`config.mk`:
```
export PLATFORM = asap7
export DESIGN_NAME = udl_mod_counter_flat
export DESIGN_NICKNAME = d
export VERILOG_FILES = /design/src/rtl/udl_pkg.sv /design/src/rtl/udl_mod_counter_if.sv /design/src/rtl/udl_mod_next.sv /design/src/rtl/udl_mod_counter.sv /design/src/flat_wrapper.sv
export SDC_FILE = /design/constraint.sdc
export NUM_CORES = 1
export LEC_CHECK = 0
export BUFFER_PORTS_ARGS = -buffer_cell BUFx2_ASAP7_75t_R
export CORE_MARGIN = 2.5
export CORE_UTILIZATION = 40
export CORNER = TC
export CTS_CLUSTER_DIAMETER = 50
export DETAILED_ROUTE_END_ITERATION = 8
export GPL_TIMING_DRIVEN = 1
export PLACE_DENSITY = 0.66
export SLEW_MARGIN = 10
export SYNTH_ARGS = -nofsm -noshare
export SYNTH_HDL_FRONTEND = slang
export SYNTH_SLANG_ARGS = --single-unit
```
`constraint.sdc`:
```
# times in ps, capacitances in fF
create_clock -name clk -period 410 [get_ports clk]
set_clock_uncertainty 15 [all_clocks]
set_input_delay 20.5 -clock clk [delete_from_list [all_inputs] [get_ports clk]]
set_output_delay 20.5 -clock clk [all_outputs]
set_load 2 [all_outputs]
```
`src/rtl/udl_pkg.sv`:
```
// Shared types and helpers for the modulo-N up/down counter.
package udl_pkg;

  typedef enum logic [1:0] {UDL_HOLD, UDL_LOAD, UDL_UP, UDL_DOWN} udl_op_t;

  // Next in-range value of a modulo-mod counter. The wrap compare is done before
  // any arithmetic, so q+1 never overflows past the wrap point.
  function automatic int unsigned udl_wrap_next(input int unsigned q, input logic up,
                                                input int unsigned mod);
    if (up) return (q >= mod - 32'd1) ? 32'd0 : q + 32'd1;
    else    return (q == 32'd0 || q >= mod) ? mod - 32'd1 : q - 32'd1;
  endfunction

endpackage

```
`src/rtl/udl_mod_counter_if.sv`:
```
// Control/data bundle of one counter stage. With UDL_MATCH_EN defined it also
// carries the compare value and the match pulse.
interface udl_mod_counter_if #(parameter int BITS = 6);
  logic            enable;
  logic            up;
  logic            load;
  logic [BITS-1:0] D;
  logic [BITS-1:0] Q;
  logic            co;
  logic            load_err;
`ifdef UDL_MATCH_EN
  logic [BITS-1:0] cmp;
  logic            hit;

  modport master (output enable, up, load, D, cmp, input Q, co, load_err, hit);
  modport slave  (input enable, up, load, D, cmp, output Q, co, load_err, hit);
`else
  modport master (output enable, up, load, D, input Q, co, load_err);
  modport slave  (input enable, up, load, D, output Q, co, load_err);
`endif
endinterface

```
`src/rtl/udl_mod_next.sv`:
```
// Combinational next-count and wrap-point detect for one counting step.
module udl_mod_next
  import udl_pkg::*;
#(
  parameter int BITS = 6,
  parameter int MOD  = 60
) (
  input  logic [BITS-1:0] q,
  input  logic            up,
  output logic [BITS-1:0] q_next,
  output logic            at_wrap
);

  localparam logic [BITS-1:0] MAX = BITS'(MOD - 1);

  assign at_wrap = up ? (q == MAX) : (q == '0);
  assign q_next  = BITS'(udl_wrap_next(32'(q), up, 32'(MOD)));

endmodule

```
`src/rtl/udl_mod_counter.sv`:
```
// Modulo-MOD up/down counter with clamped load, load_err pulse and cascade carry.
// Optional feature: define UDL_MATCH_EN for the cmp input and registered hit pulse.
module udl_mod_counter
  import udl_pkg::*;
#(
  parameter int BITS = 6,
  parameter int MOD  = 60
) (
  input logic              clk,
  input logic              reset,
  udl_mod_counter_if.slave bus
);

  localparam logic [BITS-1:0] MAX = BITS'(MOD - 1);

  if (MOD < 2 || MOD > (1 << BITS)) begin : g_bad_mod
    $error("udl_mod_counter: MOD must satisfy 2 <= MOD <= 2**BITS");
  end

  udl_op_t         op;
  logic [BITS-1:0] q_r, q_d, q_next;
  logic            at_wrap, err_r, err_d;

  udl_mod_next #(.BITS(BITS), .MOD(MOD)) u_next (
    .q      (q_r),
    .up     (bus.up),
    .q_next (q_next),
    .at_wrap(at_wrap)
  );

  always_comb begin
    op = UDL_HOLD;
    if (bus.load)        op = UDL_LOAD;
    else if (bus.enable) op = bus.up ? UDL_UP : UDL_DOWN;
  end

  // Out-of-range loads clamp to the top of the range so Q stays within 0..MOD-1.
  always_comb begin
    q_d   = q_r;
    err_d = 1'b0;
    case (op)
      UDL_LOAD: begin
        if (bus.D > MAX) begin
          q_d   = MAX;
          err_d = 1'b1;
        end else begin
          q_d = bus.D;
        end
      end
      UDL_UP, UDL_DOWN: q_d = q_next;
      default: ;
    endcase
  end

  always_ff @(posedge clk or negedge reset) begin
    if (!reset) begin
      q_r   <= '0;
      err_r <= 1'b0;
    end else begin
      q_r   <= q_d;
      err_r <= err_d;
    end
  end

  assign bus.Q        = q_r;
  assign bus.load_err = err_r;
  // Zero-latency carry so the next cascaded stage steps on the same edge.
  assign bus.co       = bus.enable & ~bus.load & at_wrap;

`ifdef UDL_MATCH_EN
  logic hit_r;
  always_ff @(posedge clk or negedge reset) begin
    if (!reset) hit_r <= 1'b0;
    else        hit_r <= (op == UDL_UP || op == UDL_DOWN) && (q_next == bus.cmp);
  end
  assign bus.hit = hit_r;
`endif

endmodule

```
`src/flat_wrapper.sv`:
```
// flat-port wrapper written by rule: the top's interface ports become plain ports
module udl_mod_counter_flat import udl_pkg::*;
#(
  parameter int BITS = 6,
  parameter int MOD  = 60
)
  (clk, reset, bus_enable, bus_up, bus_load, bus_D, bus_Q, bus_co, bus_load_err);
  udl_mod_counter_if #(.BITS(BITS)) bus_i ();
  input logic clk;
  input logic reset;
  input wire logic [$bits(bus_i.enable)-1:0] bus_enable;
  input wire logic [$bits(bus_i.up)-1:0] bus_up;
  input wire logic [$bits(bus_i.load)-1:0] bus_load;
  input wire logic [$bits(bus_i.D)-1:0] bus_D;
  output wire logic [$bits(bus_i.Q)-1:0] bus_Q;
  output wire logic [$bits(bus_i.co)-1:0] bus_co;
  output wire logic [$bits(bus_i.load_err)-1:0] bus_load_err;
  assign bus_i.enable = bus_enable;
  assign bus_i.up = bus_up;
  assign bus_i.load = bus_load;
  assign bus_i.D = bus_D;
  assign bus_Q = bus_i.Q;
  assign bus_co = bus_i.co;
  assign bus_load_err = bus_i.load_err;
  udl_mod_counter #(.BITS(BITS), .MOD(MOD)) u_core (.clk(clk), .reset(reset), .bus(bus_i));
endmodule
```
; ---- Word level (Yosys, flattened, before mapping)
; Index checks and enable logic that the tools add are counted.
[totals]
inputBits = 11
n_memories = 0
regBits = 7
latch_bits = 0
output_inout_bits = 8
romBits = 0
elab_cells = 29
ramBits = 0
[op_classes]
div = 0
add_sub_neg = 2
n_bitwise = 3
shift = 0
n_mux = 11
n_mul = 0
order_cmp = 3
n_eq_ne = 4
reduce_logical = 4
[op_table]
columns = op, count
row1 = $mux W6, 4
row2 = $ge A6 B6 Y1 const B, 2
row3 = $pmux W6 S2, 1
row4 = $add A6 B1 Y6 const B, 1
row5 = $eq A6 B6 Y1 const B, 1
row6 = $gt A6 B6 Y1 const B, 1
row7 = $logic_not A6 Y1, 1
row8 = $sub A6 B1 Y6 const B, 1
row9 = $eq A2 B2 Y1 const B, 2
row10 = $mux W1, 4
row11 = $mux W2, 2
row12 = $and A1 B1 Y1, 2
row13 = $eq A2 B1 Y1 const B, 1
row14 = $reduce_bool A2 Y1, 1
row15 = $reduce_or A2 Y1, 1
row16 = $logic_or A1 B1 Y1, 1
row17 = $not A1 Y1, 1

; ---- Longest topological paths before layout
; Gate-level depths: netlist of run 1.
[depth]
depth_word = 6
ltp_mapped = 5
mapped_depth_nobuf = 4

; ---- Modules after synthesis
; From an unflattened synthesis of run 1, not the netlist that was laid out.
[hier_totals]
hier_cells = 100
hier_area_um2 = 11.329
[by_module_without_submodules]
columns = module, cells_per_inst, seq_area_each_um2, area_per_inst_um2, instances
row1 = udl_mod_counter, 47, 2.654, 6.371, 1
row2 = udl_mod_next, 53, 0.000, 4.957, 1

; ---- Worst setup path after synthesis of run 1
; OpenSTA, ideal clock, no wires.
[synth_path]
kind = register -> register
from = register u_core.q_r[0] (netlist: u_core.bus.Q[0])
to = register u_core.q_r[5] (netlist: u_core.bus.Q[5])
period_less_slack_ps = 240.4
t_arrival_ps = 206.9
required_time_ps = 376.5
slack_ps = 169.6
path_stages_with_launch = 6
path_cell_list = DFFASRHQNx1 -> BUFx6f -> OR5x1 -> NAND2x1 -> AND4x1 -> OR3x2
[synth_between]
elab_chain_cells = 5
word_cells_on_any_way = 10
cone_classes = add/sub (2) / order compare (2) / mux (4) / reduce/logical (2)
[synth_rtl]
columns = item, line_no
row1 = start: declaration, udl_mod_counter.sv:21  ; logic [BITS-1:0] q_r, q_d, q_next;
row2 = start signal: assignment, udl_mod_counter.sv:60  ; q_r <= q_d;
row3 = $ge A6 B6 Y1 / $logic_not A6 Y1 (equally long branches), udl_pkg.sv:11  ; else return (q == 32'd0 || q >= mod) ? mod - 32'd1 : q - 32'd1;
row4 = $logic_or A1 B1 Y1, udl_pkg.sv:11
row5 = $mux W6, udl_pkg.sv:11
row6 = $mux W6 (*), udl_pkg.sv:10  ; if (up) return (q >= mod - 32'd1) ? 32'd0 : q + 32'd1;
row7 = $pmux W6 S2 (*), udl_mod_counter.sv:41  ; case (op)
; Mark *: on every way between the ends. The rest lies on a longest branch, timed or not.
; A chain may end at the register's enable or synchronous reset.

; ---- Worst setup path in the final report of run 1
[layout_path]
from = register u_core.q_r[0] (netlist: u_core.bus.Q[0])
to = output port bus_co
[layout_between]
elab_chain_cells = 3
word_cells_on_any_way = 4
cone_classes = eq/ne (1) / mux (1) / bitwise (1) / reduce/logical (1)
[layout_rtl]
columns = item, line_no
row1 = $eq A6 B6 Y1 / $logic_not A6 Y1 (equally long branches), udl_mod_next.sv:16  ; assign at_wrap = up ? (q == MAX) : (q == '0);
row2 = $mux W1 (*), udl_mod_next.sv:16
row3 = $and A1 B1 Y1 (*), udl_mod_counter.sv:68  ; assign bus.co = bus.enable & ~bus.load & at_wrap;
row4 = end: declaration, flat_wrapper.sv:16  ; output wire logic [$bits(bus_i.co)-1:0] bus_co;
; Marked as above.

==> results.json, run 1 <==
{
  "synth_comb_area_leader": "compound AO/OA/AOI/OAI gates",
  "firstDrtPassIters": 4,
  "mappedNetlistArea_sq_um": 11.2,
  "synthAdderAreaFrac": 0,
  "m2_length_microns": 84,
  "hold_viol_final": 0,
  "dp_hpwl_microns": 211,
  "clockBufferDepth": 2,
  "path_max_fanout": 13,
  "hold_path_class": "primary input to flop",
  "power_leakage_nw": 8.69,
  "cp.arrival_ps": 278,
  "fmax_mhz": 3190,
  "fin_nets": 127,
  "endpoint_kind": "output port",
  "post-route-period-util": 0.763,
  "vias": 937,
  "min_period_ps": 313,
  "io_pins": 19,
  "cts_max_level": 1,
  "crit_path_start": "u_core.bus.Q[0]$_DFFE_PN0P_",
  "syn_inst": 90,
  "fin_setup_tns_ps": 0,
  "status": "finished, final reports clean",
  "vias_per_cell": 6.21,
  "crit_type": "flop to output port",
  "place.gp.congestion": 0.500,
  "drive_gt1_frac": 0.435,
  "synth-compound-area-share": 0.287,
  "seq_area_frac_synth": 0.236,
  "yosys.area_share.simple": 0.272,
  "path_clk_slew_ps": 14,
  "drtIter0Drc": 51,
  "ir_drop_mv": 2.13,
  "post_drt_wl_per_cell_microns": 1.74,
  "numClockSinks": 7,
  "rsz0062_at_grt": "false",
  "ant_nets": 0,
  "setup.worst_path.end": "bus_co",
  "ys_ff_latch": 7,
  "clk_latency_ps": 37,
  "slew_viol_final": 0,
  "synth.distinct_cells": 33,
  "numCtsBuffers": 3,
  "grt_start_max_net_pins": 14,
  "setup-violations-final": 0,
  "utilization": 0.536,
  "syn_avg_cell_area_sq_um": 0.125,
  "start_kind": "flop",
  "rows": 18,
  "grt_usage": 0.0295,
  "power.density_nw_per_um2": 5800,
  "dieArea_sq_um": 106,
  "r2r_start": "u_core.bus.Q[0]$_DFFE_PN0P_",
  "die_h_microns": 10.3,
  "cts_resized": 0,
  "num_antenna_cells": 0,
  "yosysWarningCount": 1,
  "grt_pass1_vias": 869,
  "gr-total-overflow": 0,
  "grt_first_pass_wirelength_microns": 421,
  "cts_root_buf": "BUFx2",
  "r2r_end": "u_core.bus.Q[2]$_DFFE_PN0P_",
  "rr_worst_depth": 4,
  "core-area_sq_um": 25.5,
  "finalWirelength_microns": 263,
  "m3_length_microns": 125,
  "relSlewSlack": 0.635,
  "drc": 0,
  "reg2reg_setup_slack_ps": 127,
  "tightest_slew_ps": 117,
  "wl_m4_microns": 36,
  "syn2layout_area_growth_pct": 21.4,
  "floorplan.initialDensity": 0.442,
  "cp_data_required_time_ps": 375,
  "yosys.area_share.xor_xnor": 0.0726,
  "cap_violations": 0,
  "port_buffers": 18,
  "die_w_microns": 10.3,
  "cts_tree": "done"
}
timing repair:
| action | in CTS | in global routing |
|---|---|---|
| setup buffers | 0 | 0 |
| hold endpoints to repair | 9 | 0 |
| hold buffers | 5 | 0 |
cells in the final DEF, fill, tap and decap left out, drive strengths merged, types with 4 or more instances in the layout:
cell type  instances
BUF               27
AND2               4
AO21               7
TIEHI              7
AO221              4
AND4               5
OA21               7
OR3                5
INV               12
DFFASRHQN          7
XNOR2              4
NOR2               5
per-stage QoR:
step | hold WS, ps | worst slack (ps) | instance area [sq um] | power (mW) | std cells
6_report | 6.10 | 97.0 | 13.6 | 0.0792 | 151
2_1_floorplan | -15.7 | 170 | 11.5 | 0.0582 | 96
3_5_place_dp | 4.14 | 132 | 13.0 | 0.0618 | 142
5_1_grt | 3.72 | 91.9 | 13.6 | 0.0821 | 151
3_3_place_gp | 4.16 | 134 | 13.0 | 0.0617 | 142
4_1_cts | 6.12 | 100 | 13.6 | 0.0792 | 151
layout make-up:
type | count | area (sq um)
Clock buffer | 4 | 0.292
Fill cell | 145 | 11.8
Inverter | 12 | 0.569
Multi-Input combinational cell | 62 | 7.10
Sequential cell | 7 | 2.65
Tap cell | 36 | 1.05
Tie cell | 7 | 0.306
Timing Repair Buffer | 23 | 1.68
synthesized netlist by cell type:
| library cell | n | area (sq um) |
|---|---|---|
| BUFx2 | 2 | 0.146 |
| AOI21x1 | 2 | 0.233 |
| INVx2 | 3 | 0.175 |
| NAND2x1 | 1 | 0.0875 |
| AND4x1 | 5 | 0.510 |
| AND3x1 | 3 | 0.262 |
| OR5x1 | 1 | 0.117 |
| OR4x1 | 3 | 0.306 |
| NOR2x1 | 5 | 0.437 |
| AO221x1 | 4 | 0.583 |
| TIEHIx1 | 1 | 0.0437 |
| AOI211x1 | 1 | 0.175 |
| AO31x2 | 1 | 0.233 |
| XNOR2x2 | 3 | 0.481 |
| AO22x2 | 1 | 0.146 |
| AND5x2 | 1 | 0.292 |
| OR3x2 | 1 | 0.102 |
| XNOR2x1 | 1 | 0.175 |
| XOR2x2 | 1 | 0.160 |
| AO32x1 | 1 | 0.117 |
| AO21x1 | 7 | 0.612 |
| OA21x2 | 7 | 0.714 |
| AO22x1 | 2 | 0.262 |
| AND2x2 | 4 | 0.350 |
| BUFx4f | 1 | 0.117 |
| NOR3x1 | 1 | 0.160 |
| DFFASRHQNx1 | 7 | 2.65 |
| AOI22x1 | 1 | 0.146 |
| BUFx6f | 3 | 0.437 |
| OR3x1 | 4 | 0.350 |
| INVx1 | 9 | 0.394 |
| OR2x2 | 1 | 0.0875 |
| BUFx3 | 2 | 0.175 |
how the worst min path moves through the flow:
stage	start	to	cells after the start
floorplan	reset	u_core.bus.Q[0]$_DFFE_PN0P_	0
global placement	reset	u_core.bus.Q[5]$_DFFE_PN0P_	1
detailed placement	reset	u_core.bus.Q[5]$_DFFE_PN0P_	1
CTS	bus_D[3]	u_core.bus.Q[3]$_DFFE_PN0P_	3
global route	bus_D[3]	u_core.bus.Q[3]$_DFFE_PN0P_	3
finish	bus_D[3]	u_core.bus.Q[3]$_DFFE_PN0P_	3
routing by layer:
layer,track usage,up-vias,part of all wire
M7,0,-,0
M6,0,0,0
M5,0.0168,0,0.065
M4,0.0200,12,0.14
M3,0.0571,48,0.48
M2,0.0512,514,0.32
M1,-,363,-
flip-flops by register name, summed over array words and instances (netlist names):
signal               count
u_core.bus.Q             6
u_core.bus.load_err      1
where the power goes:
group	total [mW]	leakage, nW	internal, mW	switching [mW]
sequential	0.0282	1.20	0.0186	0.00958
combinational	0.0343	7.22	0.0195	0.0148
clock	0.0167	0.273	0.00979	0.00689
critical path, stage by stage, from the launching register on:
cell	delay, ps
DFFASRHQNx1	106
NOR2x1	56
AND4x1	32
OA21x2	23
BUFx2	21
logic make-up after synthesis:
logic type	Yosys count
and+or+nand+nor	30
AOI/OAI and AO/OA	27
buffers and inverters	20
DFF	7
xor gates and xnor gates	5
other	1
(Power assumes the default switching activity.)
==> run 2, diff against run 1 <==
clock period = 316 ps   (was 410 ps; I/O delays follow)
==> results.json, run 2 (synthesized netlist as in run 1, its figures left out) <==
{
  "drc": 0,
  "cts_root_buf": "BUFx2",
  "firstDrtPassIters": 2,
  "cp_data_required_time_ps": 285,
  "endpoint_kind": "output port",
  "cts_resized": 0,
  "gr-total-overflow": 0,
  "grt_pass1_vias": 927,
  "combPwrFrac": 0.458,
  "hold_path_class": "primary input to asynchronous set/reset pin",
  "clock_power_share": 0.211,
  "status": "finished, final reports clean",
  "post-route-period-util": 0.947,
  "port_buffers": 18,
  "reg2reg_setup_slack_ps": 44,
  "dieArea_sq_um": 106,
  "setup-violations-final": 0,
  "tightest_slew_ps": 113,
  "dp_hpwl_microns": 219,
  "die_w_microns": 10.3,
  "grt_first_pass_wirelength_microns": 448,
  "die_h_microns": 10.3,
  "fmax_mhz": 3340,
  "utilization": 0.549,
  "final_cell_mix": "28 x BUFx2, 9 x INVx1",
  "p_sw_mw": 0.0418,
  "p_int_mw": 0.0638,
  "slew_viol_final": 0,
  "cts_setup_buffers": 0,
  "ir_drop_mv": 2.76,
  "relSlewSlack": 0.646,
  "cp.arrival_ps": 268,
  "r2r_start": "u_core.bus.Q[1]$_DFFE_PN0P_",
  "hold_viol_final": 0,
  "critPathSlowestCell": "DFFASRHQNx1",
  "power_leakage_nw": 9.08,
  "numClockSinks": 7,
  "clockBufferDepth": 2,
  "swShare": 0.396,
  "grt_usage": 0.0312,
  "r2r_end": "u_core.bus.Q[4]$_DFFE_PN0P_",
  "path_cells": "AND5x2 -> AND3x1 -> OA21x2 -> BUFx2",
  "cts_max_level": 1,
  "power.density_nw_per_um2": 7550,
  "core-area_sq_um": 25.5,
  "grt_start_max_net_pins": 13,
  "rsz0062_at_grt": "false",
  "place.gp.congestion": 0.496,
  "crit_path_start": "u_core.bus.Q[3]$_DFFE_PN0P_",
  "path_clk_slew_ps": 15,
  "hold_buffers": 5,
  "finalWirelength_microns": 276,
  "p_seq_frac": 0.331,
  "crit_buf_inv": 1,
  "clk_latency_ps": 37,
  "syn2layout_area_growth_pct": 24.4,
  "largest_register_ffs": 6,
  "drive_gt1_frac": 0.454,
  "min_period_ps": 299,
  "path_max_fanout": 12,
  "rr_worst_depth": 4,
  "num_antenna_cells": 0,
  "rows": 18,
  "vias_per_cell": 5.93,
  "fin_nets": 131,
  "drtIter0Drc": 55,
  "worst-path-stages": 4,
  "io_pins": 19,
  "ant_nets": 0,
  "fin_setup_tns_ps": 0,
  "cts_tree": "done",
  "vias": 919,
  "final_common_cell": "BUFx2",
  "post_drt_wl_per_cell_microns": 1.78,
  "critPathTopFamily": "flip-flops",
  "cpPeakStageDelay_ps": 103,
  "floorplan.initialDensity": 0.442,
  "fillers": 131,
  "crit_type": "flop to output port",
  "numCtsBuffers": 3,
  "cap_violations": 0,
  "start_kind": "flop"
}
-- run 2: cell types whose count changed in the layout (fill, tap and decap cells not counted) --
cell / change
BUFx3: +3
BUFx2: +1
-- run 2: how the worst max path moves through the flow --
stage | slack (ps) | to
CTS | 17 | bus_co
global placement | 50 | u_core.bus.Q[4]$_DFFE_PN0P_
global route | 9 | bus_co
detailed placement | 46 | u_core.bus.Q[4]$_DFFE_PN0P_
floorplan | 76 | u_core.bus.Q[5]$_DFFE_PN0P_
finish | 17 | bus_co
-- run 2: worst reg2reg max path, stage delays in order (launching register included) --
cell and delay [ps]:
DFFASRHQNx1 97, NOR2x1 51, AOI211x1 32, OR4x1 43
AO221x1 29
-- run 2: per-layer routing --
| layer | wire length (microns) | part of all wire | GRT usage | vias up |
|---|---|---|---|---|
| M7 | 0 | 0 | 0 | - |
| M6 | 0 | 0 | 0 | 0 |
| M5 | 14 | 0.051 | 0.0153 | 0 |
| M4 | 39 | 0.14 | 0.0181 | 11 |
| M3 | 130 | 0.47 | 0.0599 | 53 |
| M2 | 91 | 0.33 | 0.0595 | 484 |
| M1 | - | - | - | 371 |
-- run 2: final cells by class --
cell class / count / area (sq um) / area share
multi-input cells: 62 / 7.10 / 0.508
well taps: 36 / 1.05 / 0.0751
flip-flops and latches: 7 / 2.65 / 0.190
inverters: 12 / 0.569 / 0.0407
tie cells: 7 / 0.306 / 0.0219
repair buffers: 27 / 2.01 / 0.144
clock buffers: 4 / 0.292 / 0.0209
-- run 2: power by group through the flow --
| stage | Clock, mW | Combinational, mW | Sequential, mW |
|---|---|---|---|
| after floorplan | 0 | 0.0482 | 0.0273 |
| after global placement | 0 | 0.0471 | 0.0348 |
| after detailed placement | 0 | 0.0471 | 0.0352 |
| after CTS | 0.0224 | 0.0483 | 0.0348 |
| after global routing | 0.0239 | 0.0508 | 0.0354 |
| final | 0.0223 | 0.0484 | 0.0349 |
-- run 2: through the flow --
| step | area, sq um | instances | setup WS (ps) | hold slack [ps] | power, mW |
|---|---|---|---|---|---|
| 5_1_grt | 14.0 | 155 | 8.69 | 3.33 | 0.110 |
| 3_3_place_gp | 13.3 | 145 | 49.6 | -0.419 | 0.0819 |
| 4_1_cts | 13.9 | 154 | 16.9 | 0.980 | 0.106 |
| 2_1_floorplan | 11.5 | 96 | 75.6 | -20.4 | 0.0755 |
| 6_report | 14.0 | 155 | 16.7 | 3.61 | 0.106 |
| 3_5_place_dp | 13.3 | 145 | 45.6 | -0.377 | 0.0824 |
==> run 3, diff against run 2 <==
ABC_AREA = 1   (was unset)
==> results.json, run 3 <==
{
  "cap_violations": 0,
  "ir_drop_mv": 3.15,
  "path_clk_slew_ps": 17,
  "power.density_nw_per_um2": 7920,
  "power.total_mw": 0.118,
  "num_antenna_cells": 0,
  "dp.cells": 152,
  "endpoint_kind": "output port",
  "crit_type": "flop to output port",
  "synth_area_leaders": "DFFASRHQNx1 22%, NOR2x1 8.8%, NAND2x1 8.1%, AOI21x1 7.8%, OAI21x1 7.8%",
  "layout_setup_ws_ps": 20.0,
  "setup-violations-final": 0,
  "utilization": 0.537,
  "ys.flop_type": "DFFASRHQNx1",
  "cts_tree": "done",
  "die_h_microns": 10.5,
  "critPathSlowestCell": "DFFASRHQNx1",
  "grt_start_max_net_pins": 9,
  "path_cells": "NAND2x1 -> NOR2x1 -> AOI21x1 -> INVx2 -> AND3x1 -> BUFx2",
  "yosys.area.top_type": "DFFASRHQNx1",
  "cpPeakStageDelay_ps": 98,
  "fin_setup_tns_ps": 0,
  "io_pins": 19,
  "hold_viol_final": 0,
  "vias": 872,
  "cts_setup_buffers": 0,
  "port_buffers": 18,
  "ys_async_sr_fraction": 1.00,
  "rows": 19,
  "ant_nets": 0,
  "synth_common_cells": "12 x NOR2x1, 11 x NAND2x1, 9 x INVx1, 8 x AOI21x1, 8 x OAI21x1",
  "final_area_sq_um": 14.9,
  "cp_data_required_time_ps": 285,
  "clk_latency_ps": 38,
  "synth.distinct_cells": 23,
  "numClockSinks": 7,
  "rr_worst_depth": 7,
  "post_drt_wl_per_cell_microns": 1.43,
  "mappedNetlistArea_sq_um": 11.9,
  "place.gp.congestion": 0.491,
  "start_kind": "flop",
  "cts_root_buf": "BUFx2",
  "drtIter0Drc": 16,
  "rsz0062_at_grt": "false",
  "path_max_fanout": 8,
  "syn2layout_area_growth_pct": 25.0,
  "firstDrtPassIters": 2,
  "gr-total-overflow": 0,
  "slew_viol_final": 0,
  "largest_register_ffs": 6,
  "synth_most_common_cell": "NOR2x1",
  "numCtsBuffers": 3,
  "crit_path_start": "u_core.bus.Q[2]$_DFFE_PN0P_",
  "yosys.area_share.xor_xnor": 0.0686,
  "min_period_ps": 296,
  "seq_area_frac_synth": 0.223,
  "synth_comb_area_leader": "simple AND/OR/NAND/NOR gates",
  "yosysWarningCount": 1,
  "holdPathEnd": "u_core.bus.Q[1]$_DFFE_PN0P_",
  "fmax_mhz": 3380,
  "grt_pass1_vias": 864,
  "yosys.area_share.simple": 0.326,
  "pre_cts_ws_ps": 52.9,
  "status": "finished, final reports clean",
  "clockBufferDepth": 2,
  "tightest_slew_ps": 100,
  "synthAdderAreaFrac": 0,
  "final_cell_mix": "32 x BUFx2, 12 x NOR2x1, 11 x NAND2x1",
  "post-route-period-util": 0.937,
  "dieArea_sq_um": 109,
  "synth_top_cell_area_share": 0.223,
  "die_w_microns": 10.5,
  "ys_ff_latch": 7,
  "relSlewSlack": 0.686,
  "synth-compound-area-share": 0.238,
  "hold_path_class": "primary input to flop",
  "drc": 0,
  "final_common_cell": "BUFx2",
  "syn_inst": 95,
  "r2r_start": "u_core.bus.Q[4]$_DFFE_PN0P_",
  "floorplan.initialDensity": 0.429,
  "core-area_sq_um": 27.7,
  "grt_usage": 0.0289,
  "whs_ps": 2.92,
  "reg2reg_setup_slack_ps": 52,
  "placed_area_sq_um": 13.6,
  "final-instance-count-excl-fill": 167,
  "hold_start": "bus_D[1]",
  "worstHoldPathCells": 4,
  "drive_gt1_frac": 0.426,
  "finalWirelength_microns": 238,
  "vias_per_cell": 5.22,
  "fin_nets": 141,
  "power_leakage_nw": 9.91,
  "cp.arrival_ps": 265,
  "cts_max_level": 1,
  "r2r_end": "u_core.bus.Q[3]$_DFFE_PN0P_",
  "dp_hpwl_microns": 209,
  "syn_avg_cell_area_sq_um": 0.125,
  "grt_first_pass_wirelength_microns": 420
}
==> run 3: cell families (layout without fill, tap and decap cells) <==
kind of cell,after synthesis,after routing
AND/OR/NAND/NOR,39,39
AO/OA/AOI/OAI,24,24
buffers and inverters,19,47
flip-flops,7,7
XOR/XNOR,5,5
other,1,7
==> run 3: report_power, final <==
group	switching [mW]	internal (mW)
Combinational	0.0289	0.0239
Sequential	0.00742	0.0238
Clock	0.0108	0.0229
==> run 3: worst max path at each step <==
stage	endpoint
floorplan	u_core.bus.Q[2]$_DFFE_PN0P_
global placement	u_core.bus.Q[4]$_DFFE_PN0P_
detailed placement	u_core.bus.Q[4]$_DFFE_PN0P_
CTS	bus_co
global route	bus_co
finish	bus_co
==> run 3: routing by layer <==
layer / track usage / wire (microns)
M4: 0.0167 / 31
M5: 0.0132 / 8
M7: 0 / 0
M6: 0 / 0
M3: 0.0579 / 116
M2: 0.0535 / 82
==> run 3: repair_timing <==
| action | in CTS | in global routing |
|---|---|---|
| gates resized for setup | 0 | 0 |
| endpoints found under the hold margin | 11 | 0 |
| hold buffers | 11 | 0 |
==> run 3: cell type report <==
class	count	area [sq um]
Clock buffer	4	0.423
Sequential cell	7	2.65
Tap cell	38	1.11
Multi-Input combinational cell	68	7.52
Inverter	14	0.744
Timing Repair Buffer	29	2.11
Tie cell	7	0.306
Fill cell	148	12.8
==> run 3: critical path: cells and delay by family, from the launching register on <==
kind                   cells  cell delay (ps)
DFF                        1               98
and+or+nand+nor            3               71
buffers and inverters      2               34
AOI/OAI and AO/OA          1               22
